===== config.mk =====
export PLATFORM = ihp-sg13g2
export DESIGN_NAME = program_loader
export DESIGN_NICKNAME = d
export VERILOG_FILES = /design/src/rtl/program_loader_pkg.sv /design/src/rtl/program_loader_byte_packer.sv /design/src/rtl/program_loader.sv
export SDC_FILE = /design/constraint.sdc
export NUM_CORES = 1
export LEC_CHECK = 0
export BUFFER_PORTS_ARGS = -buffer_cell sg13g2_buf_2
export CORE_AREA = 18 18 132 135
export DETAILED_ROUTE_END_ITERATION = 10
export DIE_AREA = 0 0 150 153
export PLACE_DENSITY = 0.8
export SLEW_MARGIN = 20
export SYNTH_ARGS = -nofsm -noshare
export SYNTH_HDL_FRONTEND = slang
export SYNTH_SLANG_ARGS = --single-unit

===== constraint.sdc =====
create_clock -name clk -period 2.4 [get_ports clk]
set_input_delay 0.36 -clock clk [delete_from_list [all_inputs] [get_ports clk]]
set_output_delay 0.36 -clock clk [all_outputs]
set_load 0.005 [all_outputs]

===== src/rtl/program_loader_pkg.sv =====
// Shared types and constants for the instruction-memory program loader.
package program_loader_pkg;

    typedef enum logic [2:0] {
        IDLE,
        LEN,
        DATA,
        DONE,
        ERR
    } loader_state_t;

    localparam logic [1:0] MEM_WR_NONE = 2'b00;
    localparam logic [1:0] MEM_WR_WORD = 2'b11;

endpackage


===== src/rtl/program_loader_byte_packer.sv =====
// Packs four stream bytes into one little-endian word; used for both the length prefix and data words.
module byte_packer
    import program_loader_pkg::*;
(
    input  logic        clk,
    input  logic        rst,
    input  logic        clear,
    input  logic        strobe,
    input  logic [7:0]  data,
    output logic        word_valid,
    output logic [31:0] word
);

    logic [1:0]  cnt;
    // Only the first three bytes need storage; the fourth completes the word straight from the input.
    logic [23:0] shreg;

    // NOTE: sequential state uses non-blocking assignments so every flop samples pre-edge values.
    always_ff @(posedge clk or posedge rst) begin
        if (rst) begin
            cnt   <= '0;
            shreg <= '0;
        end else if (clear) begin
            cnt   <= '0;
            shreg <= '0;
        end else if (strobe) begin
            cnt   <= cnt + 2'd1;
            shreg <= {data, shreg[23:8]};
        end
    end

    assign word_valid = strobe && (cnt == 2'd3);
    assign word       = {data, shreg};

endmodule


===== src/rtl/program_loader.sv =====
// Loads a length-prefixed little-endian image from a byte stream into instruction memory,
// holding the core in reset until the whole image has been written.
module program_loader
    import program_loader_pkg::*;
#(
    parameter int          MEM_SIZE  = 256,
    parameter logic [31:0] BASE_ADDR = 32'h0
) (
    input  logic        clk,
    input  logic        rst,
    input  logic        start,
    input  logic        in_valid,
    output logic        in_ready,
    input  logic [7:0]  in_data,
    output logic [1:0]  mem_wr,
    output logic [31:0] mem_wr_addr,
    output logic [31:0] mem_wr_data,
    output logic        core_rst_n,
    output logic        busy,
    output logic        done,
    output logic        err
);

    localparam int MAX_WORDS = MEM_SIZE / 4;
    localparam int IDX_W     = $clog2(MAX_WORDS + 1);

    loader_state_t    state, state_nxt;
    logic [IDX_W-1:0] len_q;
    logic [IDX_W-1:0] word_idx;
    logic             xfer;
    logic             pk_clear;
    logic             pk_valid;
    logic [31:0]      pk_word;
    logic             all_packed;
    logic [31:0]      word_addr;

    assign xfer       = in_valid && in_ready;
    assign all_packed = (word_idx == len_q);
    assign word_addr  = BASE_ADDR + {{(30 - IDX_W){1'b0}}, word_idx, 2'b00};

    byte_packer u_packer (
        .clk        (clk),
        .rst        (rst),
        .clear      (pk_clear),
        .strobe     (xfer),
        .data       (in_data),
        .word_valid (pk_valid),
        .word       (pk_word)
    );

    // NOTE: every signal driven here gets a default first, so no path can infer a latch.
    always_comb begin
        state_nxt  = state;
        in_ready   = 1'b0;
        pk_clear   = 1'b0;
        busy       = 1'b0;
        done       = 1'b0;
        err        = 1'b0;
        core_rst_n = 1'b0;
        unique case (state)
            IDLE, DONE, ERR: begin
                done       = (state == DONE);
                err        = (state == ERR);
                core_rst_n = (state == DONE);
                if (start) begin
                    pk_clear  = 1'b1;
                    state_nxt = LEN;
                end
            end
            LEN: begin
                busy     = 1'b1;
                in_ready = 1'b1;
                if (pk_valid) begin
                    if (pk_word == 32'd0)
                        state_nxt = DONE;
                    else if (pk_word > 32'(MAX_WORDS))
                        state_nxt = ERR;
                    else
                        state_nxt = DATA;
                end
            end
            DATA: begin
                busy = 1'b1;
                // Stop accepting once the final word is packed; that cycle carries its write.
                in_ready = !all_packed;
                if (all_packed)
                    state_nxt = DONE;
            end
            default: state_nxt = IDLE;
        endcase
    end

    always_ff @(posedge clk or posedge rst) begin
        if (rst) begin
            state       <= IDLE;
            len_q       <= '0;
            word_idx    <= '0;
            mem_wr      <= MEM_WR_NONE;
            mem_wr_addr <= '0;
            mem_wr_data <= '0;
        end else begin
            state  <= state_nxt;
            mem_wr <= MEM_WR_NONE;
            if (pk_clear) begin
                len_q    <= '0;
                word_idx <= '0;
            end
            if (state == LEN && pk_valid)
                len_q <= pk_word[IDX_W-1:0];
            if (state == DATA && pk_valid) begin
                mem_wr      <= MEM_WR_WORD;
                mem_wr_addr <= word_addr;
                mem_wr_data <= pk_word;
                word_idx    <= word_idx + IDX_W'(1);
            end
        end
    end

endmodule

## Word level (Yosys, flattened, before mapping)

Index checks and enable logic that the tools add are counted.

- Register bits: 84
- Bits of input ports: 12
- Output and inout bits: 71
- Word-level logic and storage cells: 53

- Add/sub/neg operators: 2
- Magnitude comparators: 1
- Equality and inequality tests: 9
- Mux-type cells: 20
- Reduce and logical (&&, ||, !) cells: 13

Operator list:

| kind | number |
|---|---|
| 24-bit two-way mux | 2 |
| 32-bit by 7-bit greater-than comparator with 1-bit output, second input constant | 1 |
| 32-bit zero test | 1 |
| 7-bit two-way mux | 3 |
| 3-bit two-way mux | 5 |
| 3-bit case mux with 3 select lines | 1 |
| 7-bit by 1-bit adder with 7-bit output, second input constant | 1 |
| 7-bit == test | 1 |
| 3-bit by 2-bit == test with 1-bit output, second input constant | 2 |
| 2-bit two-way mux | 3 |
| 2-bit != test, second input constant | 3 |
| 2-bit nonzero test | 3 |
| 1-bit two-way mux | 5 |
| 1-bit logical AND | 4 |
| 3-bit by 1-bit == test with 1-bit output, second input constant | 1 |
| 3-bit == test, second input constant | 1 |
| 3-bit zero test | 1 |
| 3-bit AND reduction | 1 |
| 3-bit OR reduction | 1 |
| 2-bit by 1-bit adder with 2-bit output, second input constant | 1 |
| 2-bit == test, second input constant | 1 |
| 1-bit case mux with 2 select lines | 1 |
| 2-bit OR reduction | 1 |
| 1-bit zero test | 1 |

## Longest topological paths before layout

Gate-level depths: netlist (run 1).

- Depth in word-level cells: 7
- Mapped depth: 9
- Mapped depth without buffers: 6

## Cells and area by module

A second synthesis (run 1) with hierarchy kept.

- Cells, all modules: 367
- Area total of the unflattened synthesis: 7359.2 µm²

By module, submodules not included:

| module | times used | cells an instance | area each (µm²) | sequential area each (µm²) |
|---|---|---|---|---|
| program_loader | 1 | 244 | 4929.7 | 2792.4 |
| byte_packer | 1 | 123 | 2429.5 | 1273.7 |

## Worst setup path after synthesis (run 1)

No wires, ideal clock.

- Path type: input -> register
- From: in in_valid
- To: reg mem_wr_data[25]
- Arrival time: 1.208 ns
- Required time: 2.278 ns
- Slack: 1.070 ns
- Stages on the path: 7
- Cell sequence: nand3_1 > nor3_2 > nand2_1 > buf_8 > inv_8 > buf_8 > mux2_1

- Longest elaborated chain between the ends: 3

Ends and longest elaborated chain:

| what | RTL line | RTL |
|---|---|---|
| from (decl) | program_loader.sv:12 | `input logic in_valid,` |
| 1-bit logical AND | program_loader.sv:37 | `assign xfer = in_valid && in_ready;` |
| 1-bit logical AND | program_loader_byte_packer.sv:32 | `assign word_valid = strobe && (cnt == 2'd3);` |
| 1-bit logical AND | program_loader.sv:110 | `if (state == DATA && pk_valid) begin` |
| to (signal assigned) | program_loader.sv:113 | `mem_wr_data <= pk_word;` |
| to (decl) | program_loader.sv:17 | `output logic [31:0] mem_wr_data,` |

No other way between the ends.
A chain may end at the register's enable or synchronous reset.

## Worst setup path in the final report (run 1)

- From: reg word_idx[0]
- To: reg mem_wr_data[15]

- Longest elaborated chain between the ends: 6

Ends and longest elaborated chain:

| what | RTL line | RTL |
|---|---|---|
| from (decl) | program_loader.sv:29 | `logic [IDX_W-1:0] word_idx;` |
| from (signal assigned) | program_loader.sv:114 | `word_idx <= word_idx + IDX_W'(1);` |
| 7-bit == test | program_loader.sv:38 | `assign all_packed = (word_idx == len_q);` |
| 1-bit zero test | program_loader.sv:85 | `in_ready = !all_packed;` |
| 1-bit case mux with 2 select lines | program_loader.sv:60 | `unique case (state)` |
| 1-bit logical AND | program_loader.sv:37 |  |
| 1-bit logical AND | program_loader_byte_packer.sv:32 |  |
| 1-bit logical AND | program_loader.sv:110 |  |

No other way between the ends.

==> metrics.yaml, run 1 <==
cts_sinks: 83
hold_viol_final: 0
cts_buffers: 17
synthTopCellsByArea: "dfrbpq_1 58%, mux2_1 12%, nand3_1 4.4%, o21ai_1 3.7%, buf_1 3.5%"
worst-r2r-cell-count: 7
worst_pin_slew_ps: 408
wl_metal4_um: 421
die_x_um: 150
tns_ps: 0
fillerInstances: 655
synth_top_area_share_pct: 57.9
rsz0062_at_grt: "no"
required_ps: 2610
portBuffers: 57
arrival_ps: 2140
drv_fanout: 1
area_growth_pct: 14.3
cts.clk_slew.worst_paths_ps: 40
drv_cap: 0
crit_type: "reg -> reg"
synth_area_um2: 7020
reg2reg_slack_ps: 470
dieArea_um2: 23000
vias_per_cell: 6.08
core_um2: 12900
cts_resized: 0
num_tap_cells: 0
wl_metal2_um: 6860
h-tree-depth: 4
grt_use_total_pct: 7.75
peakVddDrop_mv: 7.34
grt_pass1_vias: 2912
grt_pass1_wl_um: 19700
drcViolationCount: 0
diodes: 0
clk_path_buf_depth: 2
cp_slowest_stage_delay_ps: 330
hold_buffers: 0
root_buffer: "buf_4"
endpoint_kind: "flip-flop"
synth-main-ff-cell: "dfrbpq_1"
start_util_pct: 54.4
power_leakage_nw: 350
synth_sequential_area_ratio_pct: 57.9
crit_slowest_cell: "nand2_1"
ys_ff_latch: 83
fp.dieH_um: 153
avgRoutedWirePerCell_um: 27.9
synthTopCellsByCount: "83 x dfrbpq_1, 47 x mux2_1, 34 x buf_1, 34 x nand3_1, 29 x o21ai_1"
ioPinCount: 83
drive_above_1_share_pct: 17.3
clock_skew_ps: 7.33
reg2reg_from: "word_idx[0]"
seq_area_um2: 4070
fin_crit_ps: 1930
power_mw: 3.97
yosysMostFrequentCell: "dfrbpq_1"
worstSetupStartpoint: "word_idx[0]"
std_cell_rows: 30
maxSlewViolCount: 0
ant_nets: 0
startpoint_type: "flip-flop"
setup.worst_path.end: "mem_wr_data[15]"
ys_warn_count: 1
hp-class: "in -> reg"
vias: 2780
grt_max_degree: 17
firstDrtPassIters: 4
synth_cells: 354
antenna_found_initial: 0
setup_viol: 0
syn_avg_cell_area_um2: 19.8
drtIter0Drc: 182
status: "finished, violations left"
slew_headroom_pct: 83.7
multiInputGateArea_um2: 2440
detailed_place_hpwl_um: 9710
cts_setup_buffers: 0
violations: "fanout limit"
synth_top_area_cell: "dfrbpq_1"
metal3_length_um: 5430
path_cells: "xor2_1, nor4_2, nand4_1, nand2_1, buf_2, buf_1, mux2_1"
crit_path_max_fanout: 8
grt.overflow.total: 0
period_share_pct: 80.4
wirelength_um: 12700
fin_nets: 458
gp_congestion: 0.520
cts_tree: "built"
worstSkewPairLatency_ps: 340
r2r_end: "mem_wr_data[15]"
pwr_density_cell_nw_per_um2: 495
synthDistinctLibCells: 29
fmax_ghz: 0.518
-- through the flow --
| stage | util, % | area, um^2 | hold slack (ps) | cells | worst slack [ps] |
|---|---|---|---|---|---|
| 2_1_floorplan | - | 7190 | 275 | 378 | 394 |
| 3_3_place_gp | 58.6 | 7560 | 293 | 427 | 589 |
| 3_5_place_dp | 58.6 | 7560 | 299 | 427 | 475 |
| 4_1_cts | 62.2 | 8020 | 184 | 457 | 478 |
| 5_1_grt | 62.2 | 8020 | 163 | 457 | 290 |
| 6_report | 62.2 | 8020 | 201 | 457 | 470 |
-- placed cells by master, fill, tap and decap left out, drive strengths merged --
| master | instances |
|---|---|
| nor2 | 14 |
| a221oi | 1 |
| inv | 26 |
| nand3b | 6 |
| nor3 | 5 |
| tielo | 25 |
| and4 | 2 |
| buf | 111 |
| a21o | 6 |
| nand3 | 34 |
| or2 | 2 |
| dfrbpq | 83 |
| a21oi | 11 |
| nand2 | 24 |
| xnor2 | 2 |
| nor4 | 7 |
| nand4 | 3 |
| o21ai | 29 |
| mux2 | 47 |
| xor2 | 7 |
| nand2b | 5 |
| or3 | 4 |
| and2 | 3 |
-- state kept, by name (all words and copies together), names as in the netlist --
name            count
mem_wr_addr         7
word_idx            7
u_packer.cnt        2
mem_wr_data        32
u_packer.shreg     24
len_q               7
mem_wr              1
state               3
-- report_power, final --
group          internal [mW]  switching (mW)  total, mW
Sequential              2.23           0.148       2.38
Clock                  0.519           0.359      0.878
Combinational          0.282           0.437      0.720
-- metal layers --
| layer | vias to the layer above | GRT usage, % | share of wire [%] |
|---|---|---|---|
| Metal5 | - | 0 | 0.16 |
| Metal3 | 55 | 11.7 | 43 |
| Metal4 | 2 | 0.0585 | 3.3 |
| Metal2 | 1278 | 20.1 | 54 |
| Metal1 | 1445 | - | - |
-- worst max-delay path, delay by kind of cell, from the launching register on --
kind	cells	cell delay, ps
multiplexers	1	210
AND/OR/NAND/NOR	3	770
flip-flops	1	270
XOR/XNOR	1	120
buffers and inverters	2	440
-- logic make-up (layout without fill, tap and decap cells) --
kind of cell	count (synthesis)	count (layout)	share of synthesized area (%)
AOI/OAI and AO/OA	47	47	6.46
xor gates and xnor gates	9	9	1.86
buffers and inverters	58	137	7.19
DFF	83	83	57.9
muxes	47	47	12.2
other	1	25	0.103
and+or+nand+nor	109	109	14.3
-- layout make-up --
type	instances	area share [%]
multi-input combinational	212	30.4
clock inverter	13	0.882
timing repair buffer	94	9.84
inverter	13	1.04
tie	25	2.26
sequential	83	50.7
clock buffer	17	4.88
-- how the worst min path moves through the flow --
stage                from  slack [ps]  cells past startpoint            endpoint
2_1_floorplan    len_q[0]         270                      2            len_q[0]
3_3_place_gp     len_q[0]         290                      2            len_q[0]
3_5_place_dp     len_q[2]         300                      2            len_q[2]
4_1_cts        in_data[6]         180                      3  u_packer.shreg[22]
5_1_grt        in_data[6]         160                      3  u_packer.shreg[22]
6_report       in_data[5]         200                      3  u_packer.shreg[21]
(Power assumes the default switching activity.)
==> run 2, diff against run 1 <==
==> constraint.sdc (replaced) <==
create_clock -name clk -period 1.84 [get_ports clk]
set_input_delay 0.276 -clock clk [delete_from_list [all_inputs] [get_ports clk]]
set_output_delay 0.276 -clock clk [all_outputs]
set_load 0.005 [all_outputs]
==> metrics.yaml, run 2 (synthesis gave the netlist of run 1 again) <==
status: "finished, violations left"
violations: "fanout limit"
worstSkewPairLatency_ps: 330  # about the same
worst-r2r-cell-count: 7  # unchanged
setup_ws_ps: 229  # -240 ps
fin_util_pct: 62.2  # about the same
top_register: "mem_wr_data"
num_tap_cells: 0  # unchanged
placed_area_um2: 7560  # about the same
start_util_pct: 54.4  # unchanged
portBuffers: 57  # unchanged
cts_sinks: 83  # unchanged
antenna_found_initial: 0  # unchanged
pwr_density_cell_nw_per_um2: 643  # +30%
hold-path-cell-count: 3  # unchanged
vias_per_cell: 5.91  # -2.8%
gp_congestion: 0.523  # +0.56%
grt_pass1_vias: 2905  # -0.24%
layout_common_cells: "83 x dfrbpq_1, 60 x buf_2, 47 x mux2_1, 34 x nand3_1, 34 x buf_1"
slew_headroom_pct: 88.8  # +5.0 points
vias: 2701  # -2.8%
cts_resized: 0  # unchanged
crit_type: "reg -> reg"
grt_pass1_wl_um: 19200  # -2.7%
drv_cap: 0  # unchanged
maxSlewViolCount: 0  # unchanged
fmax_ghz: 0.621  # +20%
fp.dieH_um: 153  # unchanged
grt_use_total_pct: 7.38  # -0.37 points
area_growth_pct: 14.4  # about the same
cts_tree: "built"
crit_path_max_fanout: 8  # unchanged
required_ps: 2060  # -550 ps
worst_pin_slew_ps: 282  # -126 ps
rsz0062_at_grt: "no"
wirelength_um: 12200  # -3.8%
power_leakage_nw: 346  # -1.1%
tns_ps: 0  # unchanged
detailed_place_hpwl_um: 9520  # -2.0%
diodes: 0  # unchanged
clk_path_buf_depth: 2  # unchanged
arrival_ps: 1830  # -310 ps
core_um2: 12900  # unchanged
largest_registers: "mem_wr_data (32), u_packer.shreg (24)"
cts_setup_buffers: 0  # unchanged
firstDrtPassIters: 4  # unchanged
cts_buffers: 17  # unchanged
drive_above_1_share_pct: 17.7  # +0.44 points
clock_skew_ps: 3.49  # -3.84 ps
hp-class: "in -> reg"
drv_fanout: 1  # unchanged
ioPinCount: 83  # unchanged
period_share_pct: 87.5  # +7.1 points
grt_max_degree: 17  # unchanged
hold_buffers: 0  # unchanged
root_buffer: "buf_4"
stdcell_area_um2: 8030  # about the same
hold_viol_final: 0  # unchanged
dieArea_um2: 23000  # unchanged
power_mw: 5.16  # +30%
layout_commonest_cell: "dfrbpq_1"
fin_crit_ps: 1610  # -320 ps
grt.overflow.total: 0  # unchanged
die_x_um: 150  # unchanged
endpoint_kind: "flip-flop"
startpoint_type: "flip-flop"
ant_nets: 0  # unchanged
drcViolationCount: 0  # unchanged
largest_reg_flops: 32  # unchanged
drtIter0Drc: 180  # -1.1%
h-tree-depth: 4  # unchanged
fin_nets: 458  # unchanged
peakVddDrop_mv: 7.33  # -0.12%
cts.clk_slew.worst_paths_ps: 40  # about the same
avgRoutedWirePerCell_um: 26.8  # -3.8%
pre_cts_slack_ps: 250  # -225 ps
std_cell_rows: 30  # unchanged
setup_viol: 0  # unchanged
-- run 2: cell count changes in the layout (fill, tap and decap cells not counted) --
cell / change
buf_1: -1
buf_2: +1
inv_1: -1
inv_2: +1
-- run 2: final cells by class --
type / count / area [um^2]
multi-input cells: 212 / 2440
clock inverters: 13 / 70.8
repair buffers: 94 / 791
inverters: 13 / 85.3
tie cells: 25 / 181
fillers: 669 / 4870
clock buffers: 17 / 392
flip-flops and latches: 83 / 4070
-- run 2: through the flow --
step	hold WS, ps	cells
2_1_floorplan	275	378
3_3_place_gp	294	427
3_5_place_dp	295	427
4_1_cts	116	457
5_1_grt	108	457
6_report	125	457
-- run 2: per-layer routing --
layer | vias to the layer above | GRT usage, % | wire length, um
Metal1 | 1438 | - | -
Metal5 | - | 0 | 32
Metal4 | 2 | 0.136 | 210
Metal3 | 45 | 11.5 | 5250
Metal2 | 1216 | 18.5 | 6750
-- run 2: critical path, stage by stage (launching register included) --
cell and delay, ps:
dfrbpq_1 240, xor2_1 140, nor4_2 190, nand4_1 190, buf_1 180, and2_1 170
buf_1 200, mux2_1 170
-- run 2: report_power, final --
part	internal (mW)	switching, mW
Sequential	2.91	0.191
Combinational	0.364	0.545
Clock	0.676	0.476
Total	3.95	1.21
-- run 2: worst paths after layout --
kind	start	to	slack, ps
min in group asynchronous	rst	mem_wr_data[31]	200
max reg2reg	word_idx[0]	u_packer.shreg[4]	230
max	word_idx[0]	u_packer.shreg[4]	230
max in group asynchronous	rst	mem_wr_addr[6]	1120
min reg2reg	len_q[1]	len_q[1]	300
min	in_data[0]	u_packer.shreg[16]	120
==> run 3, diff against run 2 <==
--- a/config.mk
+++ b/config.mk
@@ -5,11 +5,12 @@
 export SDC_FILE = /design/constraint.sdc
 export NUM_CORES = 1
 export LEC_CHECK = 0
+export ABC_AREA = 1
 export BUFFER_PORTS_ARGS = -buffer_cell sg13g2_buf_2
-export CORE_AREA = 18 18 132 135
+export CORE_AREA = 18 18 131 134
 export DETAILED_ROUTE_END_ITERATION = 10
-export DIE_AREA = 0 0 150 153
-export PLACE_DENSITY = 0.8
+export DIE_AREA = 0 0 149 152
+export PLACE_DENSITY = 0.79
 export SLEW_MARGIN = 20
 export SYNTH_ARGS = -nofsm -noshare
 export SYNTH_HDL_FRONTEND = slang
==> constraint.sdc (replaced) <==
create_clock -name clk -period 1.84 [get_ports clk]
set_input_delay 0.276 -clock clk [delete_from_list [all_inputs] [get_ports clk]]
set_output_delay 0.276 -clock clk [all_outputs]
set_load 0.05 [all_outputs]
==> metrics.yaml, run 3 <==
crit_type: "reg -> reg"
largest_registers: "mem_wr_data (32), u_packer.shreg (24)"
start_util_pct: 53.4  # -1.0 points
cts_tree: "built"
drv_fanout: 1  # unchanged
fmax_ghz: 0.633  # +1.9%
grt_pass1_vias: 3023  # +4.1%
avgRoutedWirePerCell_um: 23.2  # -13%
ys_ff_latch: 83  # unchanged
required_ps: 2040  # -20 ps
top_register: "mem_wr_data"
hp-class: "in -> reg"
h-tree-depth: 4  # unchanged
cts_sinks: 83  # unchanged
hold-path-cell-count: 3  # unchanged
gp_congestion: 0.540  # +3.1%
std_cell_rows: 30  # unchanged
synth_cells: 420  # +19%
worst-r2r-cell-count: 13  # +6
grt.overflow.total: 0  # unchanged
clk_path_buf_depth: 2  # unchanged
placed_area_um2: 7440  # -1.7%
area_growth_pct: 16.5
metal4_usage_pct: 0  # -0.14 points
hold_buffers: 0  # unchanged
hold_viol_final: 0  # unchanged
synth_sequential_area_ratio_pct: 59.8  # +1.9 points
grt_use_total_pct: 7.59  # +0.22 points
startpoint_type: "flip-flop"
clock_skew_ps: 4.31  # +0.816 ps
vias: 2946  # +9.1%
grt_pass1_wl_um: 19500  # +1.6%
grt_max_degree: 17  # unchanged
grtUsagemetal3_pct: 11.7  # +0.15 points
ys_warn_count: 1  # unchanged
r2r_end: "mem_wr_data[3]"
largest_reg_flops: 32  # unchanged
antenna_found_initial: 0  # unchanged
hold_end: "u_packer.shreg[22]"
ioPinCount: 83  # unchanged
worstSkewPairLatency_ps: 330  # about the same
pwr_density_cell_nw_per_um2: 599  # -6.9%
wirelength_um: 12200  # about the same
whs_ps: 113  # -12.1 ps
drtIter0Drc: 168  # -6.7%
vias_per_cell: 5.58  # -5.6%
cts_buffers: 17  # unchanged
cts.clk_slew.worst_paths_ps: 40  # about the same
diodes: 0  # unchanged
layout_commonest_cell: "nand2_1"
yosysMostFrequentCell: "nand2_1"
crit_top_cell: "nand2_1"
fin_crit_ps: 1580  # -30.6 ps
syn_avg_cell_area_um2: 16.2  # -18%
ant_nets: 0  # unchanged
synth_area_um2: 6800  # -3.1%
tns_ps: 0  # unchanged
stdcell_area_um2: 7920  # -1.3%
firstDrtPassIters: 4  # unchanged
status: "finished, violations left"
power_leakage_nw: 341  # -1.3%
core_um2: 12700  # -1.3%
endpoint_kind: "flip-flop"
synthTopCellsByCount: "92 x nand2_1, 83 x dfrbpq_1, 72 x o21ai_1"
synth_top_area_share_pct: 59.8  # +1.9 points
fin_nets: 529  # +16%
die_x_um: 149  # -0.67%
maxSlewViolCount: 0  # unchanged
synthTopCellsByArea: "dfrbpq_1 60%, nand2_1 9.8%, o21ai_1 9.6%, inv_1 4.1%, nand3_1 3.9%"
grtUsagemetal2_pct: 19.5  # +0.97 points
drv_cap: 0  # unchanged
drive_above_1_share_pct: 16.5  # -1.2 points
peakVddDrop_mv: 6.19  # -16%
synth_top_area_cell: "dfrbpq_1"
crit_slowest_cell: "dfrbpq_1"
power_mw: 4.74  # -8.1%
reg2reg_from: "word_idx[1]"
violations: "fanout limit"
worst_pin_slew_ps: 238  # -43.7 ps
num_tap_cells: 0  # unchanged
fillerInstances: 677  # +1.2%
detailed_place_hpwl_um: 9650  # +1.4%
layout_common_cells: "92 x nand2_1, 83 x dfrbpq_1, 72 x o21ai_1, 63 x inv_1, 61 x buf_2"
portBuffers: 57  # unchanged
cp_slowest_stage_delay_ps: 230  # about the same
synth-main-ff-cell: "dfrbpq_1"
arrival_ps: 1780  # -50 ps
rsz0062_at_grt: "no"
busiest_layer: "Metal2"
period_share_pct: 85.9  # -1.7 points
fp.dieH_um: 152  # -0.65%
path_cells: "xnor2_1, nand2_1, nor2_1, nand2_1, nand2_1, a21oi_2, nand3_1, buf_4, buf_4, buf_4, buf_1, nand2_1, o21ai_1"
setup_viol: 0  # unchanged
synthDistinctLibCells: 21  # -28%
min_from: "in_data[6]"
root_buffer: "buf_4"
drcViolationCount: 0  # unchanged
slew_headroom_pct: 90.5  # +1.7 points
dieArea_um2: 22600  # -1.3%
reg2reg_slack_ps: 260  # +30 ps
crit_path_max_fanout: 8  # unchanged
-- run 3: changes by cell type in the layout (fill, tap and decap cells not counted), sizes merged, moves of 6 or more --
cell / change
xnor2: +9
a21o: -6
o21ai: +43
inv: +40
a21oi: -6
nand2: +69
mux2: -47
nand3b: -6
-- run 3: report_power, final --
part,internal [mW],switching [mW],total (mW)
Clock,0.676,0.466,1.14
Combinational,0.196,0.536,0.732
Sequential,2.78,0.0833,2.87
-- run 3: final cells by class --
cell class / instances / area, um^2 / area share, %
Sequential cell: 83 / 4070 / 51.3
Clock inverter: 13 / 70.8 / 0.893
Inverter: 53 / 294 / 3.71
Tie cell: 25 / 181 / 2.29
Multi-Input combinational cell: 238 / 2060 / 26.1
Clock buffer: 17 / 392 / 4.95
Timing Repair Buffer: 99 / 851 / 10.7
-- run 3: worst max path at each step --
stage	slack [ps]	endpoint	start	depth (start not counted)
2_1_floorplan	600	state[0]	word_idx[0]	11
5_1_grt	100	mem_wr_data[2]	word_idx[1]	13
3_3_place_gp	390	mem_wr_data[28]	word_idx[0]	10
3_5_place_dp	170	mem_wr_data[1]	word_idx[1]	11
4_1_cts	150	mem_wr_data[3]	word_idx[1]	11
6_report	260	mem_wr_data[3]	word_idx[1]	13
-- run 3: cell families (layout without fill, tap and decap cells) --
| group | after synthesis | count (layout) | share of synthesized area, % |
|---|---|---|---|
| DFF | 83 | 83 | 59.8 |
| buffers and inverters | 98 | 182 | 9.74 |
| AOI/OAI and AO/OA | 77 | 77 | 10.4 |
| xor gates and xnor gates | 13 | 13 | 2.77 |
| other | 1 | 25 | 0.107 |
| and+or+nand+nor | 148 | 148 | 17.2 |
-- run 3: repair_timing --
action / CTS / global route
gates resized for setup: 0 / 0
setup endpoints to repair: 0 / 3
endpoints found under the hold margin: 0 / 0
setup buffers: 0 / 2
-- run 3: critical path: cells and delay by family (launching register included) --
| family | cells | cell delay (ps) |
|---|---|---|
| AND/OR/NAND/NOR | 6 | 450 |
| AO/OA/AOI/OAI | 2 | 170 |
| buffers and inverters | 4 | 470 |
| flip-flops | 1 | 230 |
| XOR/XNOR | 1 | 120 |
-- run 3: per-layer routing --
metal	share of wire (%)	routed length [um]
Metal3	43	5300
Metal5	0	0
Metal4	1.9	228
Metal2	55	6720
-- run 3: metrics by stage --
stage / utilization (%) / worst slack (ps) / instances
after floorplan: - / 602 / 444
after global placement: 58.3 / 388 / 495
after detailed placement: 58.4 / 174 / 496
after CTS: 62.0 / 154 / 526
after global routing: 62.2 / 99.4 / 528
final: 62.2 / 260 / 528
